--- src/rtl/extract_ctrl_mc.sv ---
// extract_ctrl_mc: leaf-side packet extractor. Decodes BFT packets by port and
// type into config, instruction-memory writes, start control, or one of
// NUM_IN_PORTS buffered stream channels. Outbound traffic passes straight through.
module extract_ctrl_mc #(
    parameter int PACKET_BITS     = 97,
    parameter int PAYLOAD_BITS    = 64,
    parameter int NUM_LEAF_BITS   = 6,
    parameter int NUM_PORT_BITS   = 4,
    parameter int NUM_IN_PORTS    = 7,
    parameter int FIFO_DEPTH      = 4,
    parameter int INSTR_ADDR_BITS = 10,
    parameter int PULSE_CYCLES    = 1
) (
    input  logic                                clk,
    input  logic                                reset,
    input  logic [PACKET_BITS-1:0]              din_leaf_bft2interface,
    output logic [PACKET_BITS-1:0]              dout_leaf_interface2bft,
    input  logic                                resend,
    output logic                                resend_out,
    input  logic [PACKET_BITS-1:0]              stream_in,
    output logic [NUM_IN_PORTS*PACKET_BITS-1:0] stream_out,
    output logic [NUM_IN_PORTS-1:0]             stream_valid,
    input  logic [NUM_IN_PORTS-1:0]             stream_ready,
    output logic [PACKET_BITS-1:0]              configure_out,
    output logic                                configure_valid,
    output logic                                instr_wr_en,
    output logic [INSTR_ADDR_BITS-1:0]          instr_addr,
    output logic [31:0]                         instr_packet,
    output logic                                ap_start_user,
    output logic                                ap_start_pulse_user,
    output logic [NUM_IN_PORTS-1:0]             overflow,
    output logic [15:0]                         drop_count
);

    localparam int PORT_MSB = PACKET_BITS - 2 - NUM_LEAF_BITS;
    localparam int PTR_BITS = $clog2(FIFO_DEPTH);
    localparam int CNT_BITS = $clog2(PULSE_CYCLES + 1);
    localparam logic [PTR_BITS:0]          FULL_CNT      = (PTR_BITS + 1)'(FIFO_DEPTH);
    localparam logic [NUM_PORT_BITS-1:0]   FIRST_CH_PORT = NUM_PORT_BITS'(2);
    localparam logic [NUM_PORT_BITS-1:0]   LAST_CH_PORT  = NUM_PORT_BITS'(NUM_IN_PORTS + 1);
    localparam logic [CNT_BITS-1:0]        PULSE_LOAD    = CNT_BITS'(PULSE_CYCLES);

    typedef enum logic [2:0] {
        DEC_NONE,
        DEC_CONFIG,
        DEC_INSTR,
        DEC_SET,
        DEC_CLEAR,
        DEC_STREAM,
        DEC_DISCARD
    } dec_e;

    logic                     pkt_vld;
    logic [NUM_PORT_BITS-1:0] pkt_port;
    logic [1:0]               pkt_type;
    dec_e                     dec;

    // Per-channel FIFO state
    logic [PACKET_BITS-1:0] mem_q    [NUM_IN_PORTS][FIFO_DEPTH];
    logic [PTR_BITS-1:0]    wr_ptr_q [NUM_IN_PORTS];
    logic [PTR_BITS-1:0]    rd_ptr_q [NUM_IN_PORTS];
    logic [PTR_BITS:0]      count_q  [NUM_IN_PORTS];
    logic [NUM_IN_PORTS-1:0] push, pop, full, wr_en, ovf_drop;

    // Control registers and their next states
    logic [PACKET_BITS-1:0]     cfg_q, cfg_d;
    logic                       cfg_vld_q, cfg_vld_d;
    logic                       instr_en_q, instr_en_d;
    logic [31:0]                instr_pkt_q, instr_pkt_d;
    logic [INSTR_ADDR_BITS-1:0] instr_addr_q, instr_addr_d;
    logic [INSTR_ADDR_BITS-1:0] ptr_q, ptr_d;
    logic                       start_q, start_d;
    logic [CNT_BITS-1:0]        pulse_cnt_q, pulse_cnt_d;
    logic                       pulse_q, pulse_d;
    logic [NUM_IN_PORTS-1:0]    overflow_q, overflow_d;
    logic [15:0]                drop_q, drop_d;
    logic                       drop_event;

    assign pkt_vld  = din_leaf_bft2interface[PACKET_BITS-1];
    assign pkt_port = din_leaf_bft2interface[PORT_MSB -: NUM_PORT_BITS];
    assign pkt_type = din_leaf_bft2interface[PAYLOAD_BITS+1:PAYLOAD_BITS];

    assign dout_leaf_interface2bft = stream_in;
    assign resend_out              = resend;

    // Classify the incoming packet by port and type field
    always_comb begin
        // NOTE: every combinational output gets a default first so no path leaves it unassigned (no latch).
        dec = DEC_NONE;
        if (pkt_vld) begin
            if (pkt_port == '0) begin
                case (pkt_type)
                    2'd0:    dec = DEC_CONFIG;
                    2'd1:    dec = DEC_INSTR;
                    2'd2:    dec = DEC_SET;
                    default: dec = DEC_CLEAR;
                endcase
            end else if (pkt_port >= FIRST_CH_PORT && pkt_port <= LAST_CH_PORT) begin
                dec = DEC_STREAM;
            end else if (pkt_type == 2'd0) begin
                dec = DEC_CONFIG;
            end else begin
                dec = DEC_DISCARD;
            end
        end
    end

    // Channel FIFO handshake: push/pop/drop decisions and head presentation
    always_comb begin
        push         = '0;
        pop          = '0;
        full         = '0;
        wr_en        = '0;
        ovf_drop     = '0;
        stream_valid = '0;
        stream_out   = '0;
        for (int k = 0; k < NUM_IN_PORTS; k++) begin
            push[k]         = (dec == DEC_STREAM) && (pkt_port == NUM_PORT_BITS'(k + 2));
            stream_valid[k] = (count_q[k] != '0);
            full[k]         = (count_q[k] == FULL_CNT);
            pop[k]          = stream_valid[k] & stream_ready[k];
            wr_en[k]        = push[k] & (~full[k] | pop[k]);
            ovf_drop[k]     = push[k] & full[k] & ~pop[k];
            if (stream_valid[k]) begin
                stream_out[k*PACKET_BITS +: PACKET_BITS] = mem_q[k][rd_ptr_q[k]];
            end
        end
    end

    // Channel FIFO pointers and occupancy
    always_ff @(posedge clk or negedge reset) begin
        // NOTE: sequential state uses non-blocking assignments so every flop samples pre-edge values.
        if (!reset) begin
            for (int k = 0; k < NUM_IN_PORTS; k++) begin
                wr_ptr_q[k] <= '0;
                rd_ptr_q[k] <= '0;
                count_q[k]  <= '0;
            end
        end else begin
            for (int k = 0; k < NUM_IN_PORTS; k++) begin
                if (wr_en[k]) wr_ptr_q[k] <= wr_ptr_q[k] + PTR_BITS'(1);
                if (pop[k])   rd_ptr_q[k] <= rd_ptr_q[k] + PTR_BITS'(1);
                if (wr_en[k] && !pop[k]) begin
                    count_q[k] <= count_q[k] + (PTR_BITS + 1)'(1);
                end else if (!wr_en[k] && pop[k]) begin
                    count_q[k] <= count_q[k] - (PTR_BITS + 1)'(1);
                end
            end
        end
    end

    // Channel FIFO storage
    always_ff @(posedge clk) begin
        // NOTE: storage is not reset; pointers and occupancy alone define emptiness.
        for (int k = 0; k < NUM_IN_PORTS; k++) begin
            if (wr_en[k]) mem_q[k][wr_ptr_q[k]] <= din_leaf_bft2interface;
        end
    end

    // Next state for config, instruction, start and accounting registers
    always_comb begin
        cfg_d        = '0;
        cfg_vld_d    = 1'b0;
        instr_en_d   = 1'b0;
        instr_pkt_d  = '0;
        instr_addr_d = instr_addr_q;
        ptr_d        = ptr_q;
        start_d      = start_q;
        pulse_cnt_d  = (pulse_cnt_q != '0) ? pulse_cnt_q - CNT_BITS'(1) : '0;
        case (dec)
            DEC_CONFIG: begin
                cfg_d     = din_leaf_bft2interface;
                cfg_vld_d = 1'b1;
            end
            DEC_INSTR: begin
                instr_en_d   = 1'b1;
                instr_pkt_d  = din_leaf_bft2interface[31:0];
                instr_addr_d = ptr_q;
                ptr_d        = ptr_q + INSTR_ADDR_BITS'(1);
            end
            DEC_SET: begin
                start_d     = 1'b1;
                pulse_cnt_d = PULSE_LOAD;
            end
            DEC_CLEAR: begin
                start_d     = 1'b0;
                ptr_d       = '0;
                pulse_cnt_d = '0;
            end
            default: ;
        endcase
        pulse_d    = (pulse_cnt_d != '0);
        overflow_d = overflow_q | ovf_drop;
        drop_event = (dec == DEC_DISCARD) || (|ovf_drop);
        drop_d     = (drop_event && drop_q != 16'hFFFF) ? drop_q + 16'd1 : drop_q;
    end

    // Control and accounting registers
    always_ff @(posedge clk or negedge reset) begin
        if (!reset) begin
            cfg_q        <= '0;
            cfg_vld_q    <= 1'b0;
            instr_en_q   <= 1'b0;
            instr_pkt_q  <= '0;
            instr_addr_q <= '0;
            ptr_q        <= '0;
            start_q      <= 1'b0;
            pulse_cnt_q  <= '0;
            pulse_q      <= 1'b0;
            overflow_q   <= '0;
            drop_q       <= '0;
        end else begin
            cfg_q        <= cfg_d;
            cfg_vld_q    <= cfg_vld_d;
            instr_en_q   <= instr_en_d;
            instr_pkt_q  <= instr_pkt_d;
            instr_addr_q <= instr_addr_d;
            ptr_q        <= ptr_d;
            start_q      <= start_d;
            pulse_cnt_q  <= pulse_cnt_d;
            pulse_q      <= pulse_d;
            overflow_q   <= overflow_d;
            drop_q       <= drop_d;
        end
    end

    assign configure_out       = cfg_q;
    assign configure_valid     = cfg_vld_q;
    assign instr_wr_en         = instr_en_q;
    assign instr_packet        = instr_pkt_q;
    assign instr_addr          = instr_addr_q;
    assign ap_start_user       = start_q;
    assign ap_start_pulse_user = pulse_q;
    assign overflow            = overflow_q;
    assign drop_count          = drop_q;

endmodule
--- config.mk ---
export PLATFORM = asap7
export DESIGN_NAME = extract_ctrl_mc
export DESIGN_NICKNAME = d
export VERILOG_FILES = /design/src/rtl/extract_ctrl_mc.sv
export SDC_FILE = /design/constraint.sdc
export NUM_CORES = 2
export LEC_CHECK = 0
export BUFFER_PORTS_ARGS = -buffer_cell BUFx2_ASAP7_75t_R
export CORE_UTILIZATION = 45
export CORNER = WC
export CTS_BUF_LIST = BUFx8_ASAP7_75t_R
export DETAILED_ROUTE_END_ITERATION = 8
export GPL_ROUTABILITY_DRIVEN = 1
export HOLD_SLACK_MARGIN = 2.0
export SYNTH_ARGS = -nofsm -noshare
export SYNTH_HDL_FRONTEND = slang
export SYNTH_SLANG_ARGS = --single-unit
--- constraint.sdc ---
# times in ps, capacitances in fF
create_clock -name clk -period 1150 [get_ports clk]
set_input_delay 57.5 -clock clk [delete_from_list [all_inputs] [get_ports clk]]
set_output_delay 57.5 -clock clk [all_outputs]
set_load 5 [all_outputs]
--- asap7_excerpts/config.mk ---
# Excerpt of asap7/config.mk
# A value set with ?= is a default, which the design's own settings replace.
export DONT_USE_CELLS          = *x1p*_ASAP7* *xp*_ASAP7*
export DONT_USE_CELLS          += SDF* ICG*
export MIN_ROUTING_LAYER       ?= M2
export MIN_CLK_ROUTING_LAYER   ?= M4
export MAX_ROUTING_LAYER       ?= M7
--- asap7_excerpts/tech.lef ---
# Excerpt of asap7/lef/asap7_tech_1x_201209.lef
LAYER M1
  TYPE ROUTING ;
  DIRECTION VERTICAL ;
  PITCH 0.036 ;
  WIDTH 0.018 ;
END M1
LAYER M2
  TYPE ROUTING ;
  DIRECTION HORIZONTAL ;
  WIDTH 0.018 ;
  PITCH 0.045 0.036 ;
END M2
LAYER M3
  TYPE ROUTING ;
  DIRECTION VERTICAL ;
  PITCH 0.036 ;
  WIDTH 0.018 ;
END M3
LAYER M4
  TYPE ROUTING ;
  DIRECTION HORIZONTAL ;
  PITCH 0.048 ;
  WIDTH 0.024 ;
END M4
LAYER M5
  TYPE ROUTING ;
  DIRECTION VERTICAL ;
  PITCH 0.048 ;
  WIDTH 0.024 ;
END M5
LAYER M6
  TYPE ROUTING ;
  DIRECTION HORIZONTAL ;
  PITCH 0.064 ;
  WIDTH 0.032 ;
END M6
LAYER M7
  TYPE ROUTING ;
  DIRECTION VERTICAL ;
  PITCH 0.064 ;
  WIDTH 0.032 ;
  TYPE ROUTING ;
  DIRECTION VERTICAL ;
END M7
# Excerpt of asap7/lef/asap7sc7p5t_28_R_1x_220121a.lef
SITE asap7sc7p5t
  CLASS CORE ;
  SIZE 0.054 BY 0.270 ;
END asap7sc7p5t
--- asap7_excerpts/setRC.tcl ---
# Excerpt of asap7/setRC.tcl
# kohm/um and fF/um, for estimates until the routed wires are extracted.
set_layer_rc -layer M2 -resistance 4.62311E-02 -capacitance 1.84542E-01
set_layer_rc -layer M3 -resistance 3.63251E-02 -capacitance 1.53955E-01
set_layer_rc -layer M4 -resistance 2.03083E-02 -capacitance 1.89434E-01
set_layer_rc -layer M5 -resistance 1.93005E-02 -capacitance 1.71593E-01
set_layer_rc -layer M6 -resistance 1.18619E-02 -capacitance 1.76146E-01
set_layer_rc -layer M7 -resistance 1.25311E-02 -capacitance 1.47030E-01
set_wire_rc -signal -resistance 3.23151E-02 -capacitance 1.73323E-01
set_wire_rc -clock -resistance 5.13971E-02 -capacitance 1.44549E-01
--- asap7_excerpts/cells.lib ---
/* An excerpt, not the whole library; the values are those that the flow read. It holds, for a
   selection of cell families, the type with the most total area after synthesis. It also covers
   part of the worst setup path after layout. Some of that path's arcs have their delay table, with
   only the index points near the path's slews and loads. The other tables are samples, cut to their
   first index points. Units and nominal conditions, the same in each file, are given once. Other
   cells, attributes and tables are omitted. */
/* asap7/lib/NLDM/asap7sc7p5t_AO_RVT_SS_nldm_211120.lib.gz */
library (asap7sc7p5t_AO_RVT_SS_nldm_211120) {
  delay_model : table_lookup;
  capacitive_load_unit (1,ff);
  leakage_power_unit : "1pW";
  time_unit : "1ps";
  voltage_unit : "1V";
  input_threshold_pct_fall : 50;
  input_threshold_pct_rise : 50;
  nom_temperature : 100;
  nom_voltage : 0.63;
  output_threshold_pct_fall : 50;
  output_threshold_pct_rise : 50;
  slew_lower_threshold_pct_fall : 10;
  slew_lower_threshold_pct_rise : 10;
  slew_upper_threshold_pct_fall : 90;
  slew_upper_threshold_pct_rise : 90;
  operating_conditions (PVT_0P63V_100C) {
    process : 1;
    temperature : 100;
    voltage : 0.63;
  }
  power_lut_template (power_template_7x7_x1) {
    variable_1 : input_transition_time;
    variable_2 : total_output_net_capacitance;
  }
  cell (AO21x1_ASAP7_75t_R) {
    area : 0.08748;
    leakage_power () {
      value : 1595.57;
    }
    pin (Y) {
      direction : output;
      function : "(A1 * A2) + (B)";
      internal_power () {
        related_pin : "B";
        when : "(!A1 * !A2)";
        rise_power (power_template_7x7_x1) {
          index_1 ("5, 10, 20");
          index_2 ("0.72, 1.44, 2.88");
          values ( \
            "0.0825674, 0.085276, 0.087346", \
            "0.0801757, 0.0829891, 0.0852547", \
            "0.0757783, 0.0782676, 0.0810863" \
          );
        }
      }
    }
    pin (A1) {
      direction : input;
      capacitance : 0.514506;
    }
    pin (A2) {
      direction : input;
      capacitance : 0.528252;
    }
    pin (B) {
      direction : input;
      capacitance : 0.529141;
    }
  }
}
/* asap7/lib/NLDM/asap7sc7p5t_INVBUF_RVT_SS_nldm_220122.lib.gz */
library (asap7sc7p5t_INVBUF_RVT_SS_nldm_211120) {
  lu_table_template (delay_template_7x7_x1) {
    variable_1 : input_net_transition;
    variable_2 : total_output_net_capacitance;
  }
  cell (BUFx6f_ASAP7_75t_R) {
    area : 0.1458;
    pin (Y) {
      direction : output;
      function : "A";
      timing () {
        related_pin : "A";
        timing_sense : positive_unate;
        timing_type : combinational;
        cell_rise (delay_template_7x7_x1) {
          index_1 ("80, 160");
          index_2 ("23.04, 46.08, 92.16");
          values ( \
            "65.4894, 90.5078, 140.126", \
            "79.146, 104.113, 153.693" \
          );
        }
      }
    }
    pin (A) {
      direction : input;
      capacitance : 1.11924;
    }
  }
}
/* asap7/lib/NLDM/asap7sc7p5t_OA_RVT_SS_nldm_211120.lib.gz */
library (asap7sc7p5t_OA_RVT_SS_nldm_211120) {
  lu_table_template (delay_template_7x7_x1) {
    variable_1 : input_net_transition;
    variable_2 : total_output_net_capacitance;
  }
  cell (OA211x2_ASAP7_75t_R) {
    area : 0.11664;
    leakage_power () {
      value : 2244.72;
    }
    pin (Y) {
      direction : output;
      function : "(A1 * B * C) + (A2 * B * C)";
    }
    pin (A1) {
      direction : input;
      capacitance : 0.452518;
    }
    pin (A2) {
      direction : input;
      capacitance : 0.481403;
    }
    pin (B) {
      direction : input;
      capacitance : 0.364942;
    }
    pin (C) {
      direction : input;
      capacitance : 0.375156;
    }
  }
  cell (OA21x2_ASAP7_75t_R) {
    area : 0.10206;
    pin (Y) {
      direction : output;
      function : "(A1 * B) + (A2 * B)";
      timing () {
        related_pin : "A2";
        timing_sense : positive_unate;
        timing_type : combinational;
        cell_fall (delay_template_7x7_x1) {
          index_1 ("20, 40");
          index_2 ("1.44, 2.88");
          values ( \
            "40.2472, 45.5464", \
            "46.4492, 51.7218" \
          );
        }
      }
    }
    pin (A1) {
      direction : input;
      capacitance : 0.513005;
    }
    pin (A2) {
      direction : input;
      capacitance : 0.542924;
    }
    pin (B) {
      direction : input;
      capacitance : 0.531608;
    }
  }
}
/* asap7/lib/NLDM/asap7sc7p5t_SEQ_RVT_SS_nldm_220123.lib */
library (asap7sc7p5t_SEQ_RVT_SS_nldm_220123) {
  lu_table_template (delay_template_7x7) {
    variable_1 : input_net_transition;
    variable_2 : total_output_net_capacitance;
  }
  power_lut_template (passive_power_template_7x1) {
    variable_1 : input_transition_time;
  }
  cell (DFFASRHQNx1_ASAP7_75t_R) {
    area : 0.37908;
    pin (QN) {
      direction : output;
      function : "IQN";
      timing () {
        related_pin : "CLK";
        timing_sense : non_unate;
        timing_type : rising_edge;
        cell_rise (delay_template_7x7) {
          index_1 ("20, 40");
          index_2 ("11.52, 23.04, 46.08");
          values ( \
            "163.711, 237.961, 385.814", \
            "170.7, 245.036, 392.446" \
          );
        }
      }
    }
    pin (CLK) {
      direction : input;
      capacitance : 0.433982;
    }
    pin (D) {
      direction : input;
      capacitance : 0.527811;
    }
    pin (RESETN) {
      direction : input;
      capacitance : 0.704025;
    }
    pin (SETN) {
      direction : input;
      capacitance : 1.02641;
    }
    ff (IQN,IQNN) {
      clear : "!SETN";
      clocked_on : "CLK";
      next_state : "!D";
      preset : "!RESETN";
    }
  }
  cell (DFFHQNx1_ASAP7_75t_R) {
    area : 0.2916;
    leakage_power () {
      value : 3148.24;
    }
    pin (QN) {
      direction : output;
      function : "IQN";
    }
    pin (CLK) {
      direction : input;
      capacitance : 0.446638;
      internal_power () {
        when : "(!D * !QN)";
        fall_power (passive_power_template_7x1) {
          index_1 ("5, 10, 20");
          values ( \
            "0.451302, 0.449199, 0.445102" \
          );
        }
      }
    }
    pin (D) {
      direction : input;
      capacitance : 0.524726;
    }
    ff (IQN,IQNN) {
      clocked_on : "CLK";
      next_state : "!D";
    }
  }
}
/* asap7/lib/NLDM/asap7sc7p5t_SIMPLE_RVT_SS_nldm_211120.lib.gz */
library (asap7sc7p5t_SIMPLE_RVT_SS_nldm_211120) {
  lu_table_template (delay_template_7x7_x1) {
    variable_1 : input_net_transition;
    variable_2 : total_output_net_capacitance;
  }
  cell (NAND2x1_ASAP7_75t_R) {
    area : 0.08748;
    leakage_power () {
      value : 1019.9;
    }
    pin (Y) {
      direction : output;
      function : "(!A) + (!B)";
      timing () {
        related_pin : "A";
        timing_sense : negative_unate;
        timing_type : combinational;
        cell_fall (delay_template_7x7_x1) {
          index_1 ("80, 160, 320");
          index_2 ("0.72, 1.44");
          values ( \
            "23.3257, 28.7459", \
            "28.8695, 36.6375", \
            "33.6787, 45.0014" \
          );
        }
      }
    }
    pin (A) {
      direction : input;
      capacitance : 0.924899;
    }
    pin (B) {
      direction : input;
      capacitance : 0.924444;
    }
  }
}
; ---- The excerpt's cells in the synthesized netlist
[synth_cell_usage]
columns = cell, count, area_um2
row1 = DFFHQNx1, 2716, 791.986
row2 = AO21x1, 2618, 229.023
row3 = OA211x2, 1358, 158.397
row4 = NAND2x1, 1455, 127.283
row5 = DFFASRHQNx1, 222, 84.156
row6 = OA21x2, 704, 71.850
row7 = BUFx6f, 4, 0.583
row8 = types not in the excerpt (29), 6193, 458.687
row9 = total, 15270, 1921.965

; ---- Slew, load and delay along the final worst setup path
; Extracted parasitics: loads include the wires, and delays are computed at the effective capacitance, not at the whole load.
[layout_launch]
path_kind = flip-flop to output port
launch_clock_arrival_ps = 194.5
[layout_arcs]
columns = cell, pins, edges, wire_delay_in_ps, in_slew_ps, load_fF, arc_delay_ps, t_out_ps
row1 = DFFASRHQNx1, CLK -> QN, rise -> rise, 0.0, 22.5, 14.28, 179.0, 373.5
row2 = BUFx3, A -> Y, rise -> rise, 3.0, 229.5, 17.94, 96.3, 472.8
row3 = BUFx6f, A -> Y, rise -> rise, 16.4, 113.5, 60.18, 72.0, 561.3
row4 = NAND2x1, A -> Y, rise -> fall, 92.5, 315.6, 0.48, 29.9, 683.6
row5 = OA211x2, B -> Y, fall -> fall, 0.0, 45.4, 0.74, 63.6, 747.2
row6 = OA21x2, A2 -> Y, fall -> fall, 0.1, 26.4, 1.53, 42.5, 789.8
row7 = BUFx2, A -> Y, fall -> fall, 0.3, 21.7, 5.17, 44.2, 834.3
[layout_capture]
arrival_ps = 834.8
required_ps = 1092.5
path_slack_ps = 257.7

==> flow_metrics.tcl <==
set metrics [dict create \
    fin_skew_ps 15.9 \
    grt_first_pass_wirelength_um 78600 \
    drt_drc_violations_left 0 \
    synth-seq-cells 2938 \
    leakagePower_nw 24200 \
    layout.cells.non_filler 17116 \
    crit_fanout 70 \
    cp_data_required_time_ps 1093 \
    seqPwrFrac 0.364 \
    cp-start-kind "flop" \
    dr.pass1.iters 4 \
    drt_first_iter_violations 3675 \
    max_freq_mhz 1120 \
    intPower_mw 8.01 \
    max_cap_viol_count 0 \
    finalCriticalPeriod_ps 892 \
    core_sq_um 4250 \
    fin_setup_tns_ps 0 \
    holdCritStartpoint "din_leaf_bft2interface[0]" \
    netlist_area_sq_um 1920 \
    die_area_sq_um 4540 \
    cts_tree "done" \
    powerDensity_nw_per_um2 6250 \
    outcome "complete, but fails checks" \
    die-height_um 67.4 \
    worstSetupEndpointType "output pin" \
    path_clk_slew_ps 23 \
    comb_power_share 0.484 \
    worst_pin_slew_ps 343 \
    sw_frac_of_total 0.379 \
    slowest_stage "DFFASRHQNx1" \
    avgRoutedWirePerCell_um 3.31 \
    rsz0062_at_grt "false" \
    drive_gt1_frac 0.302 \
    synthDistinctLibCells 36 \
    antennaDiodeCount 0 \
    slew_viol_final 31 \
    worstSetupStartpoint "rd_ptr_q[12]" \
    clk_path_buf_depth 4 \
    synthTopCellsByArea "DFFHQNx1, AO21x1, OA211x2" \
    switching_power_mw 4.89 \
    peakVddDrop_mv 3.92 \
    yosys_most_used_dff "DFFHQNx1" \
    vias_per_cell 8.28 \
    start_util 0.452 \
    yosysWarnings 1 \
    clkLatencyLatePin_ps 200 \
    numPortBuffers 955 \
    min_period_over_period 0.776 \
    reg2reg_from "count_q[12]" \
    netlist_instances 15270 \
    violations "max-slew violations" \
    fillCellCount 22414 \
    rows 241 \
    place_inst 15942 \
    crit_path_cell_trace "BUFx3 > BUFx6f > NAND2x1 > OA211x2 > OA21x2 > BUFx2" \
    wirelength_um 56700 \
    path_class "reg -> out" \
    grt_max_degree 94 \
    placed_area_sq_um 1940 \
    final_area_sq_um 2070 \
    hold_violations 0 \
    final_nets 16311 \
    avgSynthCellArea_sq_um 0.126 \
    area_growth_pct 7.57 \
    worst_slew_margin_rel -0.0729 \
    io_pins 1154 \
    max_stage_delay_ps 179 \
    grt_overflow_total 0 \
    ys_seq_area_frac 0.456 \
    cts_hold_buffers 515 \
    dp_hpwl_um 36300 \
    cts_inserted_buffers 371 \
    post-cts-setup-buffers 0 \
    setup_viol 0 \
    clock_sink_count 2938 \
    clock-root-buffer "BUFx8" \
    htree_levels 5 \
    p_clk_frac 0.152 \
    vias 141650 \
    hold_path.class "in -> reg" \
    place_congestion 0.589 \
    holdWs_ps 16.9 \
    async_flop_share 0.0756 \
    grt.total_usage 0.143 \
    yosysTopAreaCellShare 0.412 \
    dieWidth_um 67.4 \
    crit_arrival_ps 835 \
    synth_area_leader_cell "DFFHQNx1" \
    grt_pass1_vias 117417 \
    ant_nets 0 \
]
==> worst paths after layout <==
| path | cells after the start | to | slack (ps) |
|---|---|---|---|
| max reg2reg | 8 | mem_q[2][283] | 348 |
| min | 5 | mem_q[1][0] | 17 |
| min in group asynchronous | 7 | configure_out[34] | 47 |
| max in group asynchronous | 8 | configure_out[5] | 902 |
| min reg2reg | 1 | mem_q[1][87] | 75 |
| max | 6 | stream_out[33] | 258 |
==> final cells by class <==
cell class                      instances  area [sq um]  share of cell area
Sequential cell                      2938           876               0.424
Timing Repair Buffer                 1857           144              0.0698
Inverter                             1579          69.6              0.0337
Tie cell                              224          9.80             0.00474
Tap cell                              725          21.1              0.0102
Clock inverter                        200          10.9             0.00528
Multi-Input combinational cell       9135           855               0.414
Clock buffer                          458          80.1              0.0388
==> sequential cells by signal, indices dropped and copies added (netlist names) <==
signal               cells
ap_start_pulse_user      1
ap_start_user            1
configure_out           95
count_q                 21
drop_count              16
instr_addr              10
instr_packet            32
instr_wr_en              1
mem_q                 2716
overflow                 7
ptr_q                   10
rd_ptr_q                14
wr_ptr_q                14
==> critical path: cells and delay by family (launching register included) <==
family                 cells  cell delay [ps]
buffers and inverters      3              213
flip-flops                 1              179
AO/OA/AOI/OAI              2              106
AND/OR/NAND/NOR            1               30
==> per-layer routing <==
| layer | vias up | routed length, um | track usage |
|---|---|---|---|
| M1 | 51469 | - | - |
| M2 | 79638 | 22400 | 0.357 |
| M3 | 9105 | 25600 | 0.274 |
| M4 | 1406 | 7250 | 0.0464 |
| M5 | 32 | 1460 | 0.0228 |
| M6 | 0 | 5 | 0.000201 |
| M7 | - | 0 | 0 |
==> metrics by stage <==
stage          worst slack (ps)   util  total power [mW]
2_1_floorplan               620      -              9.60
3_3_place_gp                397  0.456              11.0
3_5_place_dp                387  0.456              11.0
4_1_cts                     229  0.487              12.9
5_1_grt                     212  0.487              13.3
6_report                    258  0.487              12.9
==> cells by family (layout without fill, tap and decap cells) <==
logic type,after synthesis,after routing,share of synthesized area
flops,2938,2938,0.456
fa+ha+maj,1,1,0.000106
compound gates,4692,4692,0.240
xor+xnor,63,63,0.00533
simple gates,4379,4379,0.200
other cells,2,224,0.0000455
buf+inv,3195,4094,0.0990
==> placed cells by master (no fill, tap or decap), types with 2 or more instances in the layout <==
cell          count
NOR2x1         1430
XNOR2x1           9
AO221x1           3
TIEHIx1         222
BUFx5            85
BUFx3            46
INVx4            18
AND3x1          948
BUFx6f           57
AND5x1            5
INVx2            20
OR5x1             7
XNOR2x2          46
INVx1          1722
INVx3            14
AO21x1         2618
OAI21x1           6
BUFx8           460
OA21x2          704
BUFx2          1666
OR4x1            25
OR2x2            15
AND2x2          447
AND4x1            2
NAND2x1        1455
DFFASRHQNx1     222
OR3x1            39
DFFHQNx1       2716
OA211x2        1358
CKINVDCx6p67      2
AOI22x1           2
NOR3x1            2
TIELOx1           2
XOR2x2            8
==> synthesized netlist by cell type (51+ instances only) <==
master       count
INVx1         1578
BUFx3           64
NOR2x1        1430
DFFASRHQNx1    222
AND3x1         948
DFFHQNx1      2716
AO21x1        2618
BUFx4f          51
OA211x2       1358
AND2x2         447
OA21x2         704
NAND2x1       1455
BUFx2         1497
==> power by group through the flow <==
| stage | combinational (mW) | clock [mW] | sequential [mW] |
|---|---|---|---|
| after global placement | 6.19 | 0 | 4.79 |
| after CTS | 6.27 | 1.97 | 4.70 |
| after detailed placement | 6.20 | 0 | 4.78 |
| after floorplan | 4.88 | 0 | 4.72 |
| after global routing | 6.52 | 2.06 | 4.75 |
| final | 6.26 | 1.96 | 4.70 |
(Power assumes the default switching activity.)
